### config.mk
export PLATFORM = asap7
export DESIGN_NAME = ten_meter_pulse_gen
export DESIGN_NICKNAME = d
export VERILOG_FILES = /design/src/rtl/taxi_meter_pkg.sv /design/src/rtl/wheel_debounce.sv /design/src/rtl/ten_meter_pulse_gen.sv
export SDC_FILE = /design/constraint.sdc
export NUM_CORES = 1
export LEC_CHECK = 0
export BUFFER_PORTS_ARGS = -buffer_cell BUFx4_ASAP7_75t_R
export CAP_MARGIN = 20
export CORE_ASPECT_RATIO = 0.9
export CORE_MARGIN = 1
export CORE_UTILIZATION = 35
export CORNER = BC
export CTS_BUF_LIST = BUFx8_ASAP7_75t_R
export DETAILED_ROUTE_END_ITERATION = 7
export PLACE_DENSITY_LB_ADDON = 0.12
export SLEW_MARGIN = 0
export SYNTH_ARGS = -nofsm -noshare
export SYNTH_HDL_FRONTEND = slang
export SYNTH_HIERARCHICAL = 1
export SYNTH_MINIMUM_KEEP_SIZE = 0
export SYNTH_SLANG_ARGS = --single-unit
### constraint.sdc
# times in ps, capacitances in fF
create_clock -name clk -period 290 [get_ports clk]
set_clock_uncertainty 5 [all_clocks]
set_input_delay 14.5 -clock clk [delete_from_list [all_inputs] [get_ports clk]]
set_output_delay 14.5 -clock clk [all_outputs]
set_load 0.5 [all_outputs]
### src/rtl/taxi_meter_pkg.sv
// Shared defaults and encodings for the taxi meter datapath.
// The debounce defaults target a 50 MHz clock: 20 us of stability and a 1 s stop window.
package taxi_meter_pkg;

  localparam int CLK_HZ          = 50_000_000;
  localparam int DEBOUNCE_CYC    = CLK_HZ / 50_000;
  localparam int STOP_WINDOW_CYC = CLK_HZ;

  typedef enum logic [1:0] {
    LO     = 2'd0,
    CHK_HI = 2'd1,
    HI     = 2'd2,
    CHK_LO = 2'd3
  } deb_state_t;

endpackage

### src/rtl/wheel_debounce.sv
// Two-flop synchroniser plus four-state debouncer for a bouncy switch or Hall input.
// evt pulses for one cycle when a rising level has been stable for DEBOUNCE_CYC cycles.
module wheel_debounce #(
  parameter int DEBOUNCE_CYC = taxi_meter_pkg::DEBOUNCE_CYC
) (
  input  logic clk,
  input  logic rst_n,
  input  logic din,
  output logic evt
);
  import taxi_meter_pkg::*;

  localparam int CW = (DEBOUNCE_CYC > 1) ? $clog2(DEBOUNCE_CYC) : 1;
  localparam logic [CW-1:0] CNT_MAX = CW'(DEBOUNCE_CYC - 1);

  logic [1:0]    sync_reg;
  logic          w_s;
  deb_state_t    state_reg, state_next;
  logic [CW-1:0] cnt_reg, cnt_next;

  assign w_s = sync_reg[1];

  always_ff @(posedge clk or negedge rst_n) begin
    if (!rst_n) begin
      sync_reg  <= 2'b00;
      state_reg <= LO;
      cnt_reg   <= '0;
    end else begin
      sync_reg  <= {sync_reg[0], din};
      state_reg <= state_next;
      cnt_reg   <= cnt_next;
    end
  end

  // evt is decoded combinationally so the registered downstream strobe lands one cycle later.
  always_comb begin
    state_next = state_reg;
    cnt_next   = cnt_reg;
    evt        = 1'b0;
    case (state_reg)
      LO: begin
        if (w_s) begin
          state_next = CHK_HI;
          cnt_next   = '0;
        end
      end
      CHK_HI: begin
        if (!w_s) begin
          state_next = LO;
        end else if (cnt_reg == CNT_MAX) begin
          state_next = HI;
          evt        = 1'b1;
        end else begin
          cnt_next = cnt_reg + 1'b1;
        end
      end
      HI: begin
        if (!w_s) begin
          state_next = CHK_LO;
          cnt_next   = '0;
        end
      end
      CHK_LO: begin
        if (w_s) begin
          state_next = HI;
        end else if (cnt_reg == CNT_MAX) begin
          state_next = LO;
        end else begin
          cnt_next = cnt_reg + 1'b1;
        end
      end
      default: state_next = LO;
    endcase
  end

endmodule

### src/rtl/ten_meter_pulse_gen.sv
// Converts debounced wheel edges into one strobe per 10 m and reports motion.
// The divider runs only while en is high; the motion timer runs regardless.
module ten_meter_pulse_gen #(
  parameter int CLK_HZ          = taxi_meter_pkg::CLK_HZ,
  parameter int DEBOUNCE_CYC    = CLK_HZ / 50_000,
  parameter int STOP_WINDOW_CYC = CLK_HZ
) (
  input  logic       clk,
  input  logic       rst_n,
  input  logic       en,
  input  logic       wheel_in,
  input  logic [7:0] pulses_per_ten_m,
  output logic       ten_meter_pulse,
  output logic       moving
);

  localparam int SW = $clog2(STOP_WINDOW_CYC + 1);
  localparam logic [SW-1:0] STOP_MAX = SW'(STOP_WINDOW_CYC);

  logic          wheel_evt;
  logic [7:0]    pcnt;
  logic [7:0]    ratio;
  logic          wrap;
  logic [SW-1:0] stimer, stimer_next;

  wheel_debounce #(
    .DEBOUNCE_CYC(DEBOUNCE_CYC)
  ) u_debounce (
    .clk  (clk),
    .rst_n(rst_n),
    .din  (wheel_in),
    .evt  (wheel_evt)
  );

  assign ratio = (pulses_per_ten_m == 8'd0) ? 8'd1 : pulses_per_ten_m;
  // Widened compare so a ratio lowered below pcnt still wraps on the next event.
  assign wrap  = ({1'b0, pcnt} + 9'd1) >= {1'b0, ratio};

  always_ff @(posedge clk or negedge rst_n) begin
    if (!rst_n) begin
      pcnt            <= 8'd0;
      ten_meter_pulse <= 1'b0;
    end else begin
      ten_meter_pulse <= en & wheel_evt & wrap;
      if (!en) begin
        pcnt <= 8'd0;
      end else if (wheel_evt) begin
        pcnt <= wrap ? 8'd0 : pcnt + 8'd1;
      end
    end
  end

  always_comb begin
    stimer_next = stimer;
    if (wheel_evt) begin
      stimer_next = '0;
    end else if (stimer != STOP_MAX) begin
      stimer_next = stimer + 1'b1;
    end
  end

  always_ff @(posedge clk or negedge rst_n) begin
    if (!rst_n) begin
      stimer <= STOP_MAX;
      moving <= 1'b0;
    end else begin
      stimer <= stimer_next;
      moving <= (stimer_next < STOP_MAX);
    end
  end

endmodule
==> Word level (Yosys, flattened, before mapping) <==
Index checks and enable logic that the tools add are counted.
{ "word_totals": {"reg_bits": 50, "inputBits": 12, "out_inout_bits": 2, "elab_cells": 53} }
{ "classes": {"add_sub_neg": 4, "order_cmp": 2, "n_eq_ne": 12, "n_mux": 22, "bitwise_logic": 2, "n_reduce_logical": 4} }
{ "op_table": {"columns": ["operator", "n"], "rows": [
  ["26-bit 2-to-1 mux", 2],
  ["10-bit 2-to-1 mux", 5],
  ["10-bit one-hot mux with 4 select lines", 1],
  ["8-bit 2-to-1 mux", 4],
  ["26-bit by 1-bit adder with 26-bit output, second input constant", 1],
  ["26-bit < comparator, second input constant", 1],
  ["26-bit != test, second input constant", 1],
  ["2-bit 2-to-1 mux", 6],
  ["10-bit by 1-bit adder with 10-bit output, second input constant", 1],
  ["10-bit == test, second input constant", 1],
  ["8-bit by 1-bit adder with 9-bit output, second input constant", 1],
  ["9-bit by 8-bit greater-or-equal comparator with 1-bit output", 1],
  ["8-bit by 1-bit adder with 8-bit output, second input constant", 1],
  ["8-bit logical NOT", 1],
  ["2-bit one-hot mux with 4 select lines", 1],
  ["4-bit AND reduction", 2],
  ["2-bit by 1-bit != test with 1-bit output, second input constant", 3],
  ["2-bit == test, second input constant", 2],
  ["2-bit != test, second input constant", 2],
  ["1-bit 2-to-1 mux", 3],
  ["3-bit by 1-bit != test with 1-bit output, second input constant", 1],
  ["3-bit != test, second input constant", 1],
  ["1-bit AND", 2],
  ["2-bit by 1-bit == test with 1-bit output, second input constant", 1],
  ["2-bit logical NOT", 1]
]} }

==> Longest topological paths before layout <==
Gate-level depths: netlist (run 1).
{ "depth": {"ltp_word": 6, "mapped_depth": 10, "ltp_nobuf": 9} }

==> Cells and area by module <==
The synthesis (run 1) kept the hierarchy.
{ "modules_own_cells": {"columns": ["module", "instances", "cells_each", "area_per_inst_um2", "seq_area_each_um2"], "rows": [
  ["ten_meter_pulse_gen", 1, 222, 31.843, 13.647],
  ["wheel_debounce", 1, 60, 9.769, 5.307]
]} }

==> Worst setup path before layout (run 1) <==
Ideal clock, no wire load.
{ "synth_path": {"path_kind": "register to register", "start": "register stimer[0]", "end": "register moving", "setup_ps": 5.2, "arrival_ps": 272.1, "slack_ps": 7.8, "stages_incl_launch_ff": 9, "path_buffers": 0, "synth_period_minus_slack_ps": 282.2, "cell_sequence": "DFFASRHQNx1 OR4x2 OR4x2 OR4x1 XNOR2x2 NAND2x1 OR4x1 OR5x1 OA21x2"} }
{ "synth_via": {"elab_chain_cells": 4} }
{ "synth_lines": {"columns": ["item", "line", "text"], "rows": [
  ["from (decl)", "ten_meter_pulse_gen.sv:24", "logic [SW-1:0] stimer, stimer_next;"],
  ["from (signal assigned)", "ten_meter_pulse_gen.sv:67", "stimer <= stimer_next;"],
  ["26-bit by 1-bit adder with 26-bit output / 26-bit != test (equally long branches)", "ten_meter_pulse_gen.sv:58, ten_meter_pulse_gen.sv:57", null],
  ["26-bit 2-to-1 mux (*)", "ten_meter_pulse_gen.sv:57", "end else if (stimer != STOP_MAX) begin"],
  ["26-bit 2-to-1 mux (*)", "ten_meter_pulse_gen.sv:55", "if (wheel_evt) begin"],
  ["26-bit < comparator (*)", "ten_meter_pulse_gen.sv:68", "moving <= (stimer_next < STOP_MAX);"],
  ["to (signal assigned)", "ten_meter_pulse_gen.sv:68", null],
  ["to (decl)", "ten_meter_pulse_gen.sv:14", "output logic moving"]
]} }
Mark *: on every way between the ends. The rest lies on a longest branch, timed or not.
A chain may end at the register's enable or synchronous reset.

==> Worst setup path in the final report (run 1) <==
{ "layout_path": {"start": "register pcnt[0]", "end": "register pcnt[5]"} }
{ "layout_via": {"elab_chain_cells": 5} }
{ "layout_lines": {"columns": ["item", "line", "text"], "rows": [
  ["from (decl)", "ten_meter_pulse_gen.sv:21", "logic [7:0] pcnt;"],
  ["from (signal assigned)", "ten_meter_pulse_gen.sv:48", "pcnt <= wrap ? 8'd0 : pcnt + 8'd1;"],
  ["8-bit by 1-bit adder with 9-bit output", "ten_meter_pulse_gen.sv:37", "assign wrap = ({1'b0, pcnt} + 9'd1) >= {1'b0, ratio};"],
  ["9-bit by 8-bit greater-or-equal comparator with 1-bit output", "ten_meter_pulse_gen.sv:37", null],
  ["8-bit 2-to-1 mux (*)", "ten_meter_pulse_gen.sv:48", null],
  ["8-bit 2-to-1 mux (*)", "ten_meter_pulse_gen.sv:47", "end else if (wheel_evt) begin"],
  ["8-bit 2-to-1 mux (*)", "ten_meter_pulse_gen.sv:45", "if (!en) begin"]
]} }
Mark *: on every way between the ends. The rest lies on a longest branch, timed or not. The select of a mux whose other input is x is not followed.

==> flow_metrics.tcl, run 1 <==
set metrics [dict create \
    numCtsBuffers 5 \
    gp_congestion 0.526 \
    final.setup.tns_ps 0 \
    path_class "reg2reg" \
    leakagePower_uw 0.0264 \
    synth_area_sq_um 41.6 \
    clkTransAtPathRegs_ps 16 \
    yosysUniqueCellTypes 37 \
    grt_usage_pct 5.73 \
    status "finished with violations" \
    htree_levels 2 \
    postCtsSetupBuffers 0 \
    layout.cells.non_filler 445 \
    seq_area_frac_synth_pct 45.6 \
    ant_nets 0 \
    timing.slew.headroom_pct 62.6 \
    drive_above_1_share_pct 31.7 \
    wl_per_cell_microns 1.66 \
    placed_cell_area_sq_um 48.4 \
    fin_crit_ps 282 \
    antenna_cells 0 \
    vias_per_cell 6.46 \
    worst_pin_slew_ps 120 \
    drt_iter0_drc 30 \
    peakVddDrop_mv 2.65 \
    rows 38 \
    fin_hold_ws_ps -5.63 \
    wl_m4_microns 34 \
    drc_errors 0 \
    finalSetupViolCount 0 \
    syn_to_final_growth_pct 20.1 \
    synth_common_cells "DFFASRHQNx1, INVx1, OR3x1" \
    maxCapViolCount 0 \
    cts_tree "built" \
    portBuffers 13 \
    grt_pass1_wl_mm 1.24 \
    yosysTopAreaCell "DFFASRHQNx1" \
    root_buffer "BUFx8" \
    drt-m2-wl_microns 338 \
    drtPass1Iterations 2 \
    final-hold-violation-count 7 \
    critPathLaunchType "flip-flop" \
    worstPathRequired_ps 320 \
    max_freq_ghz 3.54 \
    grt_max_degree 51 \
    grt_setup_unrepaired "false" \
    syn_inst 282 \
    pwr_density_cell_mw_per_mm2 7720 \
    async_reset_ff_share_pct 100 \
    synthTopCellsByArea "DFFASRHQNx1, OR3x1, XNOR2x2, AND3x1, NOR2x1" \
    core_sq_um 117 \
    ys_ff_latch 50 \
    die_w_microns 13.5 \
    dp_hpwl_microns 543 \
    route.m3.wl_microns 351 \
    synth.most_common_cell "DFFASRHQNx1" \
    io_pins 14 \
    crit_path_end_kind "flip-flop" \
    min_path_type "in2async" \
    num_vias 2875 \
    die_h_microns 12.3 \
    setup_ws_ps 7.50 \
    path_max_fanout 8 \
    fin_crit_sh_pct 97.4 \
    post-route-cell-area_sq_um 50.0 \
    nNetsFinal 380 \
    totalWireLength_microns 738 \
    synth_top_area_share_pct 45.6 \
    clk_latency_ps 38 \
    die_area_sq_um 167 \
    grt_pass1_vias 2612 \
    pre_cts_ws_ps 10.6 \
    clockBufferDepth 2 \
    cts.sinks 50 \
    violations "negative hold slack" \
    syn_area_per_cell_sq_um 0.148 \
    largest_register_ff_count 26 \
    worst_r2r_path_depth 8 \
    crit_arrival_ps 312 \
    yosysWarnings 33 \
    place_inst 432 \
    yosys_most_used_dff "DFFASRHQNx1" \
    initial_core_util_pct 35.4 \
    report.final.slew_viol_count 0 \
    overflow 0 \
]
-- layout make-up --
cell class	count	area (sq um)
Clock buffer	6	1.05
Clock inverter	2	0.146
Fill cell	613	67.5
Inverter	28	1.24
Multi-Input combinational cell	193	20.6
Sequential cell	50	19.0
Tap cell	76	2.22
Tie cell	50	2.19
Timing Repair Buffer	40	3.62
-- cells in the final DEF, fill, tap and decap left out, types with 2 or more instances in the layout --
cell and n:
AND4x1 2, AO221x1 3, XOR2x2 5, OAI21x1 12, BUFx8 6, BUFx3 22, DFFASRHQNx1 50, OR4x2 4
OR4x1 9, AOI21x1 3, OR3x1 22, AND5x1 4, TIEHIx1 50, AND3x2 2, NAND2x1 12, OA211x2 9
NOR2x1 16, OAI22x1 4, BUFx4 13, AND3x1 18, BUFx2 5, AO21x1 10, XNOR2x2 11, AND2x2 12
OA21x2 7, OR5x1 6, INVx2 2, INVx1 27, OR2x2 13
-- path summary, 6_finish.rpt --
path / from / to / slack (ps)
setup / recovery: pcnt[0] / pcnt[5] / 8
hold / removal: rst_n / u_debounce/cnt_reg[2] / -6
setup reg to reg: pcnt[0] / pcnt[5] / 8
hold reg to reg: u_debounce/sync_reg[0] / u_debounce/sync_reg[1] / 27
max in group asynchronous: rst_n / stimer[12] / 222
min in group clk: en / ten_meter_pulse / 3
-- worst max-delay path, cell delays in order, from the launching register on --
cell,delay (ps)
DFFASRHQNx1,62
OR5x1,51
OR4x1,29
OA21x2,13
OA211x2,27
AND5x1,20
OA211x2,32
AND3x1,16
AO221x1,21
-- per-layer routing --
metal | track usage (%) | share of wire [%] | up-vias
M1 | - | - | 1111
M2 | 14.0 | 46 | 1670
M3 | 11.1 | 48 | 83
M4 | 1.42 | 4.6 | 11
M5 | 1.50 | 1.9 | 0
M6 | 0 | 0 | 0
M7 | 0 | 0 | -
-- report_power, final --
group / switching (uW) / internal [uW] / total [uW]
logic: 21.6 / 14.5 / 36.1
registers: 3.67 / 160 / 163
clock network: 89.2 / 97.1 / 186
-- cells by family (layout without fill, tap and decap cells) --
kind of cell | Yosys count | count (layout) | synth area share (%)
xor gates and xnor gates | 17 | 17 | 6.59
other | 2 | 50 | 0.210
AOI/OAI and AO/OA | 54 | 54 | 15.6
adders and majority gates | 1 | 1 | 0.315
buffers and inverters | 37 | 76 | 4.84
and+or+nand+nor | 121 | 121 | 26.9
DFF | 50 | 50 | 45.6
-- metrics by stage --
stage	utilization (%)	power, uW
final	42.5	386
after floorplan	-	188
after detailed placement	41.2	202
after CTS	42.5	390
after global routing	42.5	400
after global placement	41.2	202
-- timing repair --
item | in CTS | in global routing
hold buffers | 5 | 0
endpoints found under the hold margin | 40 | 0
resized for setup | 0 | 0
No activity file was read; power rests on OpenSTA's default activity.
==> run 2, diff against run 1 <==
- clock period: 290 -> 240 ps (I/O delays scaled with it)
==> run 2 against run 1 <==
Net effect: the run ends with negative setup slack unresolved; hold slack improved by 9.3 ps; wire length increased by 6.0%; combinational power increased by 33%; via count increased by 7.2%; critical path type unchanged; highest routed layer unchanged.
==> flow_metrics.tcl, run 2 (synthesized netlist as in run 1, its figures left out) <==
set metrics [dict create \
    die_w_microns 13.5 \
    io_pins 14 \
    path_max_fanout 4 \
    worst_pin_slew_ps 112 \
    max_freq_ghz 3.73 \
    syn_to_final_growth_pct 33.1 \
    fin_hold_ws_ps 3.68 \
    htree_levels 2 \
    fin_crit_sh_pct 112 \
    clkTransAtPathRegs_ps 15 \
    post-route-util_pct 47.2 \
    antenna_cells 0 \
    wl_m4_microns 38 \
    grt_pass1_wl_mm 1.32 \
    maxCapViolCount 0 \
    gp_congestion 0.536 \
    die_area_sq_um 167 \
    final-hold-violation-count 0 \
    portBuffers 13 \
    grt_max_degree 48 \
    report.final.slew_viol_count 0 \
    num_vias 3083 \
    die_h_microns 12.3 \
    grt_pass1_vias 2944 \
    finalSetupViolCount 11 \
    vias_per_cell 6.15 \
    numCtsBuffers 5 \
    min_path_type "in2async" \
    cp_slowest_cell "DFFASRHQNx1" \
    drt-m2-wl_microns 352 \
    largest_register_ff_count 26 \
    core_sq_um 117 \
    totalWireLength_microns 782 \
    setup_ws_ps -28.0 \
    crit_path_end_kind "flip-flop" \
    cts.sinks 50 \
    rows 38 \
    pwr_density_cell_mw_per_mm2 8340 \
    clk_latency_ps 39 \
    root_buffer "BUFx8" \
    cp_common_cell "OR4x2" \
    critPathLaunchType "flip-flop" \
    n_fill_cell 627 \
    timing.slew.headroom_pct 65.0 \
    drive_above_1_share_pct 41.6 \
    leakagePower_uw 0.0355 \
    status "finished with violations" \
    cpPeakStageDelay_ps 43 \
    cp_cell_sequence "OR4x2 > OR4x2 > OR4x1 > OR3x1 > XNOR2x1 > OR2x2 > OR5x1 > OA21x2" \
    ant_nets 0 \
    worstPathRequired_ps 270 \
    fin_crit_ps 268 \
    path_class "reg2reg" \
    route.m3.wl_microns 379 \
    final.setup.tns_ps -149 \
    final_cell_mix "BUFx3, DFFASRHQNx1, TIEHIx1" \
    violations "negative setup slack" \
    crit_arrival_ps 298 \
    drt_iter0_drc 77 \
    dp_hpwl_microns 584 \
    pre_cts_ws_ps -24.0 \
    drc_errors 0 \
    initial_core_util_pct 35.4 \
    worst_r2r_path_depth 8 \
    drtPass1Iterations 3 \
    grt_setup_unrepaired "true" \
    wl_per_cell_microns 1.56 \
    clockBufferDepth 2 \
    nNetsFinal 436 \
    layout_commonest_cell "BUFx3" \
    overflow 0 \
    cts_tree "built" \
    peakVddDrop_mv 2.91 \
    grt_usage_pct 6.15 \
]
[run 2: worst paths after layout]
check / start / end / slack, ps
min reg2reg: u_debounce/sync_reg[0] / u_debounce/sync_reg[1] / 27
max reg2reg: stimer[0] / moving / -28
min: rst_n / u_debounce/cnt_reg[0] / 4
min in group clk: wheel_in / u_debounce/sync_reg[0] / 8
max: stimer[0] / moving / -28
max in group asynchronous: rst_n / stimer[7] / 168
[run 2: where the power goes]
part           switching, uW  internal, uW  total (uW)  leakage, uW
logic                   27.7          20.2        48.0       0.0294
clock network            115           102         217     0.000940
registers               4.02           193         197      0.00520
total                    147           315         462       0.0355
[run 2: layout make-up]
cell class | count | area [sq um] | area share (%)
well taps | 76 | 2.22 | 4.00
clock inverters | 3 | 0.248 | 0.447
repair buffers | 96 | 8.82 | 15.9
flip-flops and latches | 50 | 19.0 | 34.2
inverters | 28 | 1.30 | 2.34
multi-input cells | 193 | 20.8 | 37.6
clock buffers | 5 | 0.875 | 1.58
tie cells | 50 | 2.19 | 3.95
[run 2: what timing repair did]
| action | 4_1_cts | 5_1_grt |
|---|---|---|
| resized for setup | 1 | 5 |
| pin swaps | 11 | 19 |
| hold endpoints to repair | 43 | 0 |
| setup buffers | 6 | 4 |
| hold buffers | 8 | 0 |
| endpoints found under the setup margin | 11 | 14 |
[run 2: through the flow]
| stage | area (sq um) | instances | total power [uW] |
|---|---|---|---|
| 2_1_floorplan | 44.0 | 330 | 227 |
| 6_report | 55.4 | 501 | 462 |
| 5_1_grt | 55.4 | 501 | 480 |
| 4_1_cts | 54.9 | 497 | 468 |
| 3_3_place_gp | 52.6 | 475 | 247 |
| 3_5_place_dp | 52.6 | 475 | 247 |
[run 2: critical path: cells and delay by family, from the launching register on]
family	cells	cell delay [ps]
compound gates	1	18
flops	1	43
xor+xnor	1	15
simple gates	6	182
[run 2: layer usage]
layer / part of all wire (%) / vias to the layer above / track usage, %
M2: 45 / 1773 / 14.2
M5: 1.5 / 0 / 1.32
M7: 0 / - / 0
M6: 0 / 0 / 0
M4: 4.9 / 11 / 2.20
M1: - / 1223 / -
M3: 48 / 76 / 12.3
